`config.mk`:
```
export PLATFORM = asap7
export DESIGN_NAME = simon64_128_encrypt
export DESIGN_NICKNAME = d
export VERILOG_FILES = /design/src/rtl/simon64_128_encrypt.sv
export SDC_FILE = /design/constraint.sdc
export NUM_CORES = 1
export LEC_CHECK = 0
export BUFFER_PORTS_ARGS = -buffer_cell BUFx2_ASAP7_75t_R
export CAP_MARGIN = 20
export CORE_UTILIZATION = 45
export CORNER = BC
export DETAILED_ROUTE_END_ITERATION = 6
export PLACE_DENSITY = 0.71
export SYNTH_ARGS = -nofsm -noshare
export SYNTH_HDL_FRONTEND = slang
export SYNTH_SLANG_ARGS = --single-unit
```
`constraint.sdc`:
```
# times in ps, capacitances in fF
create_clock -name clk -period 180 [get_ports clk]
set_input_delay 0 -clock clk [delete_from_list [all_inputs] [get_ports clk]]
set_output_delay 0 -clock clk [all_outputs]
set_load 2 [all_outputs]
```
`src/rtl/simon64_128_encrypt.sv`:
```
// Iterative SIMON64/128 encryptor: one round per clock, key schedule expanded on the fly.
// Define SIMON_RK_TAP_EN to expose the current round key (rk_tap) and round index (rk_idx).
module simon64_128_encrypt (
  input  logic         clk,
  input  logic         rst_n,
  input  logic         in_valid,
  output logic         in_ready,
  input  logic [63:0]  plaintext,
  input  logic [127:0] key,
  output logic         out_valid,
  input  logic         out_ready,
  output logic [63:0]  ciphertext
`ifdef SIMON_RK_TAP_EN
  ,
  output logic [31:0]  rk_tap,
  output logic [5:0]   rk_idx
`endif
);

  typedef enum logic [1:0] {IDLE, RUN, DONE} state_e;

  // z3 sequence, z[0] is the leftmost bit
  localparam logic [0:61] Z = 62'b11011011101011000110010111100000010010001010011100110100001111;
  localparam logic [5:0]  LAST_ROUND = 6'd43;

  state_e      state_q, state_d;
  logic [5:0]  r_q, r_d;
  logic [31:0] x_q, x_d, y_q, y_d;
  logic [31:0] w0_q, w0_d, w1_q, w1_d, w2_q, w2_d, w3_q, w3_d;
  logic [31:0] x_round, k_new, t;

  function automatic logic [31:0] rol(input logic [31:0] v, input int unsigned n);
    return (v << n) | (v >> (32 - n));
  endfunction

  function automatic logic [31:0] ror(input logic [31:0] v, input int unsigned n);
    return (v >> n) | (v << (32 - n));
  endfunction

  always_comb begin
    state_d = state_q;
    r_d     = r_q;
    x_d     = x_q;
    y_d     = y_q;
    w0_d    = w0_q;
    w1_d    = w1_q;
    w2_d    = w2_q;
    w3_d    = w3_q;

    x_round = y_q ^ (rol(x_q, 1) & rol(x_q, 8)) ^ rol(x_q, 2) ^ w0_q;
    t       = ror(w3_q, 3) ^ w1_q;
    t       = t ^ ror(t, 1);
    k_new   = ~w0_q ^ t ^ {31'd0, Z[r_q]} ^ 32'h3;

    case (state_q)
      IDLE: begin
        if (in_valid) begin
          x_d     = plaintext[63:32];
          y_d     = plaintext[31:0];
          w0_d    = key[31:0];
          w1_d    = key[63:32];
          w2_d    = key[95:64];
          w3_d    = key[127:96];
          r_d     = '0;
          state_d = RUN;
        end
      end
      RUN: begin
        x_d  = x_round;
        y_d  = x_q;
        w0_d = w1_q;
        w1_d = w2_q;
        w2_d = w3_q;
        w3_d = k_new;
        // r stops at the last round index so DONE still reports it
        if (r_q == LAST_ROUND) begin
          state_d = DONE;
        end else begin
          r_d = r_q + 6'd1;
        end
      end
      DONE: begin
        if (out_ready) state_d = IDLE;
      end
      default: state_d = IDLE;
    endcase
  end

  always_ff @(posedge clk or negedge rst_n) begin
    if (!rst_n) begin
      state_q <= IDLE;
      r_q     <= '0;
      x_q     <= '0;
      y_q     <= '0;
      w0_q    <= '0;
      w1_q    <= '0;
      w2_q    <= '0;
      w3_q    <= '0;
    end else begin
      state_q <= state_d;
      r_q     <= r_d;
      x_q     <= x_d;
      y_q     <= y_d;
      w0_q    <= w0_d;
      w1_q    <= w1_d;
      w2_q    <= w2_d;
      w3_q    <= w3_d;
    end
  end

  assign in_ready   = (state_q == IDLE);
  assign out_valid  = (state_q == DONE);
  assign ciphertext = {x_q, y_q};

`ifdef SIMON_RK_TAP_EN
  assign rk_tap = w0_q;
  assign rk_idx = r_q;
`endif

endmodule

```
==> results of run 1 <==
## routing by layer
layer,vias to the layer above,GRT usage
M1,6394,-
M2,9630,0.2816
M3,1493,0.2381
M4,196,0.02488
M5,0,0.02800
M6,0,0
M7,-,0
## sequential cells by signal (all words and copies together), names as in the netlist
| name | count |
|---|---|
| r_q | 6 |
| state_q | 2 |
| w0_q | 32 |
| w1_q | 32 |
| w2_q | 32 |
| w3_q | 32 |
| x_q | 32 |
| y_q | 32 |
## power groups by stage
stage               combinational, mW  sequential [mW]  clock, mW
floorplan                       0.159             1.30          0
global placement                0.347             1.30          0
detailed placement              0.347             1.30          0
CTS                             0.522             1.28       1.42
global route                    0.799             1.27       1.46
finish                          0.770             1.27       1.41
## tightest hold or removal path, cell delays in order
cell     delay, ps
BUFx2           11
BUFx2           12
BUFx2           12
BUFx2           12
NAND2x1          8
OA211x2         17
AOI21x1          5
## cell families after synthesis
logic type,after synthesis
other,1
flip-flops,200
XOR/XNOR,197
AND/OR/NAND/NOR,253
buffers and inverters,164
AO/OA/AOI/OAI,397
## timing repair
| item | CTS | global route |
|---|---|---|
| resized for setup | 1 | 55 |
| endpoints found under the setup margin | 14 | 171 |
| cloned | 0 | 10 |
| hold buffers | 370 | 379 |
| pin swaps | 2 | 59 |
| setup buffers | 2 | 15 |
| endpoints found under the hold margin | 396 | 194 |
## synth_stat cells
cell         count
OR4x2            1
BUFx2           62
OR4x1            8
DFFASRHQNx1    200
OA21x2           2
INVx2            2
TIEHIx1          1
AO22x1           1
OAI22x1          4
AND2x2           3
AND2x4           1
BUFx3           21
INVx1           73
BUFx4f           2
AO21x1           4
NAND2x2          2
BUFx6f           4
OA211x2        193
OR5x1            1
AND3x1           1
OR2x2           32
XNOR2x2        166
XOR2x2          30
XNOR2x1          1
NAND2x1        194
AO21x2           1
NOR2x1           3
NOR2x2           2
OR3x1            3
OAI21x1          1
AOI21x1        191
AND4x1           2
## path summary, 6_finish.rpt
| kind | from | endpoint | slack (ps) | cells past startpoint |
|---|---|---|---|---|
| min | key[113] | w3_q[17]$_DFFE_PN0P_ | 2 | 7 |
| max | state_q[1]$_DFFE_PN0P_ | x_q[25]$_DFFE_PN0P_ | -21 | 5 |
| min in group asynchronous | rst_n | y_q[12]$_DFFE_PN0P_ | 4 | 5 |
| max reg2reg | state_q[1]$_DFFE_PN0P_ | x_q[25]$_DFFE_PN0P_ | -21 | 5 |
| max in group asynchronous | rst_n | w0_q[21]$_DFFE_PN0P_ | 90 | 6 |
| min reg2reg | w2_q[8]$_DFFE_PN0P_ | w1_q[8]$_DFFE_PN0P_ | 35 | 1 |
## area by class of cell
type                    count  area (um^2)  area share
well taps                 150        4.374     0.01516
clock inverters             7       0.8602    0.002981
inverters                  75        3.310     0.01147
repair buffers           1115        89.16      0.3090
clock buffers              25        4.841     0.01678
multi-input cells         847        101.4      0.3516
tie cells                 200        8.748     0.03032
flip-flops and latches    200        75.82      0.2627
==> summary.txt, run 1 <==
Outcome
  • Status: finished with violations
  • Failing checks: setup timing

STA
  • Final Critical Period: 200.5 ps
  • Skew final: 5.242 ps
  • Setup slack after layout: -20.50 ps
  • Part of the cycle the worst path needs: 1.114
  • Final Hold Fails: 0
  • Setup_tns: -676.9 ps
  • RSZ-0062 raised after global routing: true
  • Worst hold margin: 1.514 ps
  • Slew Limit Headroom: 0.6244
  • Final setup fails: 107
  • Max Fclk: 4987 MHz
  • Worst Max-Slew Pin Slew: 120.2 ps
  • Fin. max-slew vios: 0

Critical path
  • Crit path max fanout: 54
  • CP startpoint kind: flop
  • Crit Path Class: flop to flop
  • Buf/Inv on CP: 2
  • Critical Path AT: 250 ps
  • Crit. End Element: flop
  • Crit path cell chain: BUFx3 -> NAND2x2 -> BUFx10 -> OA211x2 -> AOI21x1
  • Critical Path RT: 230 ps
  • Slowest cell delay on critical path: 47 ps
  • CP max stage cell: OA211x2
  • CP delay by family, top: compound AO/OA/AOI/OAI gates

Synthesis
  • Mean Syn Cell Area: 0.1542 um^2
  • Top cell type's share of synthesized area: 0.4057
  • Top post-synthesis cells by area: DFFASRHQNx1 41%, XNOR2x2 14%, OA211x2 12%
  • Adder-cell share of the synthesized area: 0
  • XOR/XNOR Fraction of Synth Area: 0.1692
  • Compound-Gate Fraction of Synth Area: 0.2477
  • Simple-gate portion of the synthesized area: 0.1211
  • Sequential area share after synthesis: 0.4057
  • Cell Area, Synth: 186.9 um^2
  • Area leader, netlist: DFFASRHQNx1
  • Cell variety after synth: 32
  • Ys Warns: 1
  • Gate Count Post-Synth: 1212
  • Synthesized flop and latch total: 200
  • Largest family of logic cells by synthesized area: compound AO/OA/AOI/OAI gates

Drt
  • Length of the first detailed-routing pass in iterations: 6
  • Post-route ant nets: 0
  • Routed via count: 17710
  • Max Used Layer: M5
  • Iteration-0 DRC Markers: 516
  • WL M3: 3.116 mm
  • Post-Route WL: 5.902 mm
  • Routed len/inst: 2.254 um
  • Wl on M2: 1.943 mm
  • Residual DRC count: 0
  • DR vias/cell: 6.763
  • M4 WL: 609 um

Place
  • Post-Place Cells: 1812
  • Number of I/O port buffers: 261
  • Final GP Congestion: 0.5854
  • Pre-CTS WS: -4.318 ps
  • Placed cell areas: 221.9 um^2
  • Hpwl dp: 3.483 mm

Clocking
  • Max clock buf depth: 2
  • TritonCTS Sinks: 200
  • Clk Latency, worst-skew pair: 67 ps
  • H-Tree Depth: 4
  • CTS tree: built
  • Total CTS buffers: 17
  • Root Driver: BUFx4
  • Clock transition at path regs: 13 ps

Hold path
  • Hold crit path type: input port to flop

Power
  • Pwr/cell area: 11980 mW/mm^2
  • Post-route total power: 3.457 mW
  • Max IR drop VDD: 0.007910 V
  • P_leak: 195.6 nW
  • Switching pwr: 0.9724 mW
  • Combinational power share: 0.223
  • Internal power: 2.485 mW
  • Sw Share: 0.2813
  • Reg power frac: 0.369
  • Clk pwr share: 0.409

Die
  • Core area: 411.2 um^2
  • Io pins: 262
  • Placement Rows: 75
  • Die width: 22.38 um
  • Die ar.: 500.7 um^2
  • Die H: 22.38 um
  • Initial Utilization: 0.4545

Run
  • Maxcap violations: 0

Global route
  • First-pass GRT wire length: 7.539 mm
  • Largest net degree at the start of global routing: 55
  • Vias in the first global route: 14320
  • GRT Util Overall: 0.1171
  • GR Overflow Total: 0

Layout
  • Layout cell share with drive strength beyond 1: 0.6464
  • Post-layout util: 0.7018
  • Fin cells: 2619
  • Antenna diode count: 0
  • # fillers: 1754
  • Commonest cells after routing, fill and taps aside: 1008 x BUFx2, 200 x DFFASRHQNx1, 200 x TIEHIx1, 193 x OA211x2, 191 x AOI21x1
  • Post-route cell area: 288.6 um^2
  • Commonest non-fill, non-tap cell in the layout: BUFx2
  • Area Growth Syn to Fin: 54.42%
  • Final net count: 2652
(Power assumes the default switching activity.)
==> run 2, diff against run 1 <==
--- a/config.mk
+++ b/config.mk
@@ -7,10 +7,12 @@
 export LEC_CHECK = 0
 export BUFFER_PORTS_ARGS = -buffer_cell BUFx2_ASAP7_75t_R
 export CAP_MARGIN = 20
+export CORE_MARGIN = 2
 export CORE_UTILIZATION = 45
 export CORNER = BC
 export DETAILED_ROUTE_END_ITERATION = 6
 export PLACE_DENSITY = 0.71
+export SKIP_LAST_GASP = 1
 export SYNTH_ARGS = -nofsm -noshare
 export SYNTH_HDL_FRONTEND = slang
 export SYNTH_SLANG_ARGS = --single-unit
==> run 2 against run 1 <==
Effect of this change: the run still ends with setup timing unresolved; largest cell class unchanged; largest power group unchanged; clock power about the same; fmax grew 0.15%; worst hold slack improved by 0.23 ps; sequential power hardly changed.
==> summary.txt, run 2 (synthesis results as in run 1) <==
Die
  • Io pins: 262
  • Placement Rows: 74
  • Initial Utilization: 0.4606
  • Die H: 24.38 um
  • Die width: 24.38 um
  • Core area: 405.7 um^2
  • Die ar.: 594.2 um^2

Global route
  • M3 usage: 0.2125
  • GRT Util Overall: 0.1051
  • Largest net degree at the start of global routing: 61
  • M2 usage in global routing: 0.2395
  • First-pass GRT wire length: 7.958 mm
  • Vias in the first global route: 14210
  • GR Overflow Total: 0
  • Grt peak-use layer: M2
  • M4 usage: 0.03345

Critical path
  • Critical Path RT: 230 ps
  • Critical Path AT: 250 ps
  • Crit Path Class: flop to flop
  • R2r startpoint: state_q[1]$_DFFE_PN0P_
  • FF-to-FF setup slack: -20 ps
  • Crit path launch: state_q[1]$_DFFE_PN0P_
  • Crit path cell chain: BUFx3 -> NAND2x2 -> BUFx10 -> OA211x2 -> AOI21x1
  • Reg2Reg Depth: 5
  • Reg-to-Reg End: y_q[8]$_DFFE_PN0P_
  • Crit path max fanout: 46
  • CP startpoint kind: flop
  • Crit. End Element: flop
  • CP max stage cell: DFFASRHQNx1
  • Slowest cell delay on critical path: 47 ps

STA
  • Final setup fails: 167
  • Final Hold Fails: 0
  • Setup slack after layout: -20.20 ps
  • Fin. max-slew vios: 0
  • Final Critical Period: 200.2 ps
  • Slew Limit Headroom: 0.5575
  • Worst hold margin: 1.740 ps
  • Skew final: 4.670 ps
  • Worst Max-Slew Pin Slew: 141.6 ps
  • Setup_tns: -1544 ps
  • Part of the cycle the worst path needs: 1.112
  • RSZ-0062 raised after global routing: true
  • Max Fclk: 4995 MHz

Outcome
  • Status: finished with violations
  • Failing checks: setup timing

Clocking
  • Root Driver: BUFx4
  • Clock transition at path regs: 16 ps
  • CTS tree: built
  • H-Tree Depth: 4
  • TritonCTS Sinks: 200
  • Max clock buf depth: 2
  • Clk Latency, worst-skew pair: 66 ps
  • Total CTS buffers: 17

Drt
  • Routed via count: 18190
  • Routed len/inst: 2.472 um
  • Iteration-0 DRC Markers: 536
  • DR vias/cell: 6.881
  • Length of the first detailed-routing pass in iterations: 4
  • Residual DRC count: 0
  • Post-Route WL: 6.533 mm
  • Post-route ant nets: 0

Layout
  • # fillers: 1688
  • Commonest cells after routing, fill and taps aside: 1029 x BUFx2, 200 x DFFASRHQNx1, 200 x TIEHIx1, 193 x OA211x2, 191 x AOI21x1
  • Layout cell share with drive strength beyond 1: 0.6473
  • Multi-input logic area: 101.4 um^2
  • Commonest non-fill, non-tap cell in the layout: BUFx2
  • Final net count: 2678
  • Register Area: 75.82 um^2
  • Post-layout util: 0.7140
  • Area Growth Syn to Fin: 55.02%
  • Antenna diode count: 0
  • Fin cells: 2643

Place
  • Number of I/O port buffers: 261
  • Hpwl dp: 3.800 mm
  • Post-Place Cells: 1816
  • Pre-CTS WS: -0.3726 ps
  • Final GP Congestion: 0.5758

Hold path
  • Hold Path Origin: plaintext[21]
  • Hold crit path type: input port to flop
  • Worst hold path endpoint: y_q[21]$_DFFE_PN0P_
  • Hold Crit Depth: 7

Power
  • Combinational power share: 0.221
  • Clk pwr share: 0.407
  • Reg power frac: 0.372
  • Internal power: 2.420 mW
  • Pwr/cell area: 11820 mW/mm^2
  • Switching pwr: 1.003 mW
  • Sw Share: 0.2931
  • Max IR drop VDD: 0.008863 V
  • P_leak: 197.9 nW

Run
  • Maxcap violations: 0
-- run 2: worst max-delay path: cells and delay by family, from the launching register on --
| family | cells | cell delay, ps |
|---|---|---|
| DFF | 1 | 47 |
| buffers and inverters | 2 | 42 |
| and+or+nand+nor | 1 | 14 |
| AOI/OAI and AO/OA | 2 | 58 |
-- run 2: repair_timing --
| action | in CTS | in global routing |
|---|---|---|
| pin swaps | 59 | 42 |
| cloned | 2 | 11 |
| hold endpoints to repair | 394 | 193 |
| setup buffers | 3 | 11 |
| endpoints found under the setup margin | 97 | 175 |
| gates resized for setup | 4 | 61 |
| hold buffers | 372 | 397 |
-- run 2: metal layers --
| layer | routed length, um | vias to the layer above | share of wire |
|---|---|---|---|
| M7 | 3 | - | 0.00046 |
| M6 | 1 | 2 | 0.00015 |
| M5 | 337 | 4 | 0.052 |
| M4 | 778 | 231 | 0.12 |
| M3 | 3333 | 1649 | 0.51 |
| M2 | 2079 | 9855 | 0.32 |
| M1 | - | 6446 | - |
-- run 2: worst max-delay path by stage --
stage | endpoint | slack [ps] | cells after the start
final | y_q[8]$_DFFE_PN0P_ | -20 | 5
after global placement | x_q[31]$_DFFE_PN0P_ | 0.1 | 5
after global routing | y_q[25]$_DFFE_PN0P_ | -19 | 7
after CTS | x_q[11]$_DFFE_PN0P_ | -3 | 5
after detailed placement | y_q[11]$_DFFE_PN0P_ | -0.4 | 5
after floorplan | w3_q[0]$_DFFE_PN0P_ | 5 | 6
-- run 2: area by class of cell --
type | count | area share
Tie cell | 200 | 0.03020
Inverter | 75 | 0.01143
Sequential cell | 200 | 0.2617
Multi-Input combinational cell | 849 | 0.3499
Clock buffer | 22 | 0.01510
Timing Repair Buffer | 1139 | 0.3113
Clock inverter | 10 | 0.005386
Tap cell | 148 | 0.01490
-- run 2: per-stage QoR --
step | total power [mW] | cell area (um^2)
2_1_floorplan | 1.464 | 195.6
3_3_place_gp | 1.634 | 221.2
3_5_place_dp | 1.635 | 221.2
4_1_cts | 3.179 | 255.0
5_1_grt | 3.493 | 289.7
6_report | 3.423 | 289.7
-- run 2: power by group through the flow --
stage / Combinational [mW] / Clock, mW / Sequential, mW
floorplan: 0.159 / 0 / 1.30
global placement: 0.330 / 0 / 1.30
detailed placement: 0.330 / 0 / 1.30
CTS: 0.508 / 1.40 / 1.28
global route: 0.782 / 1.44 / 1.27
finish: 0.756 / 1.39 / 1.27
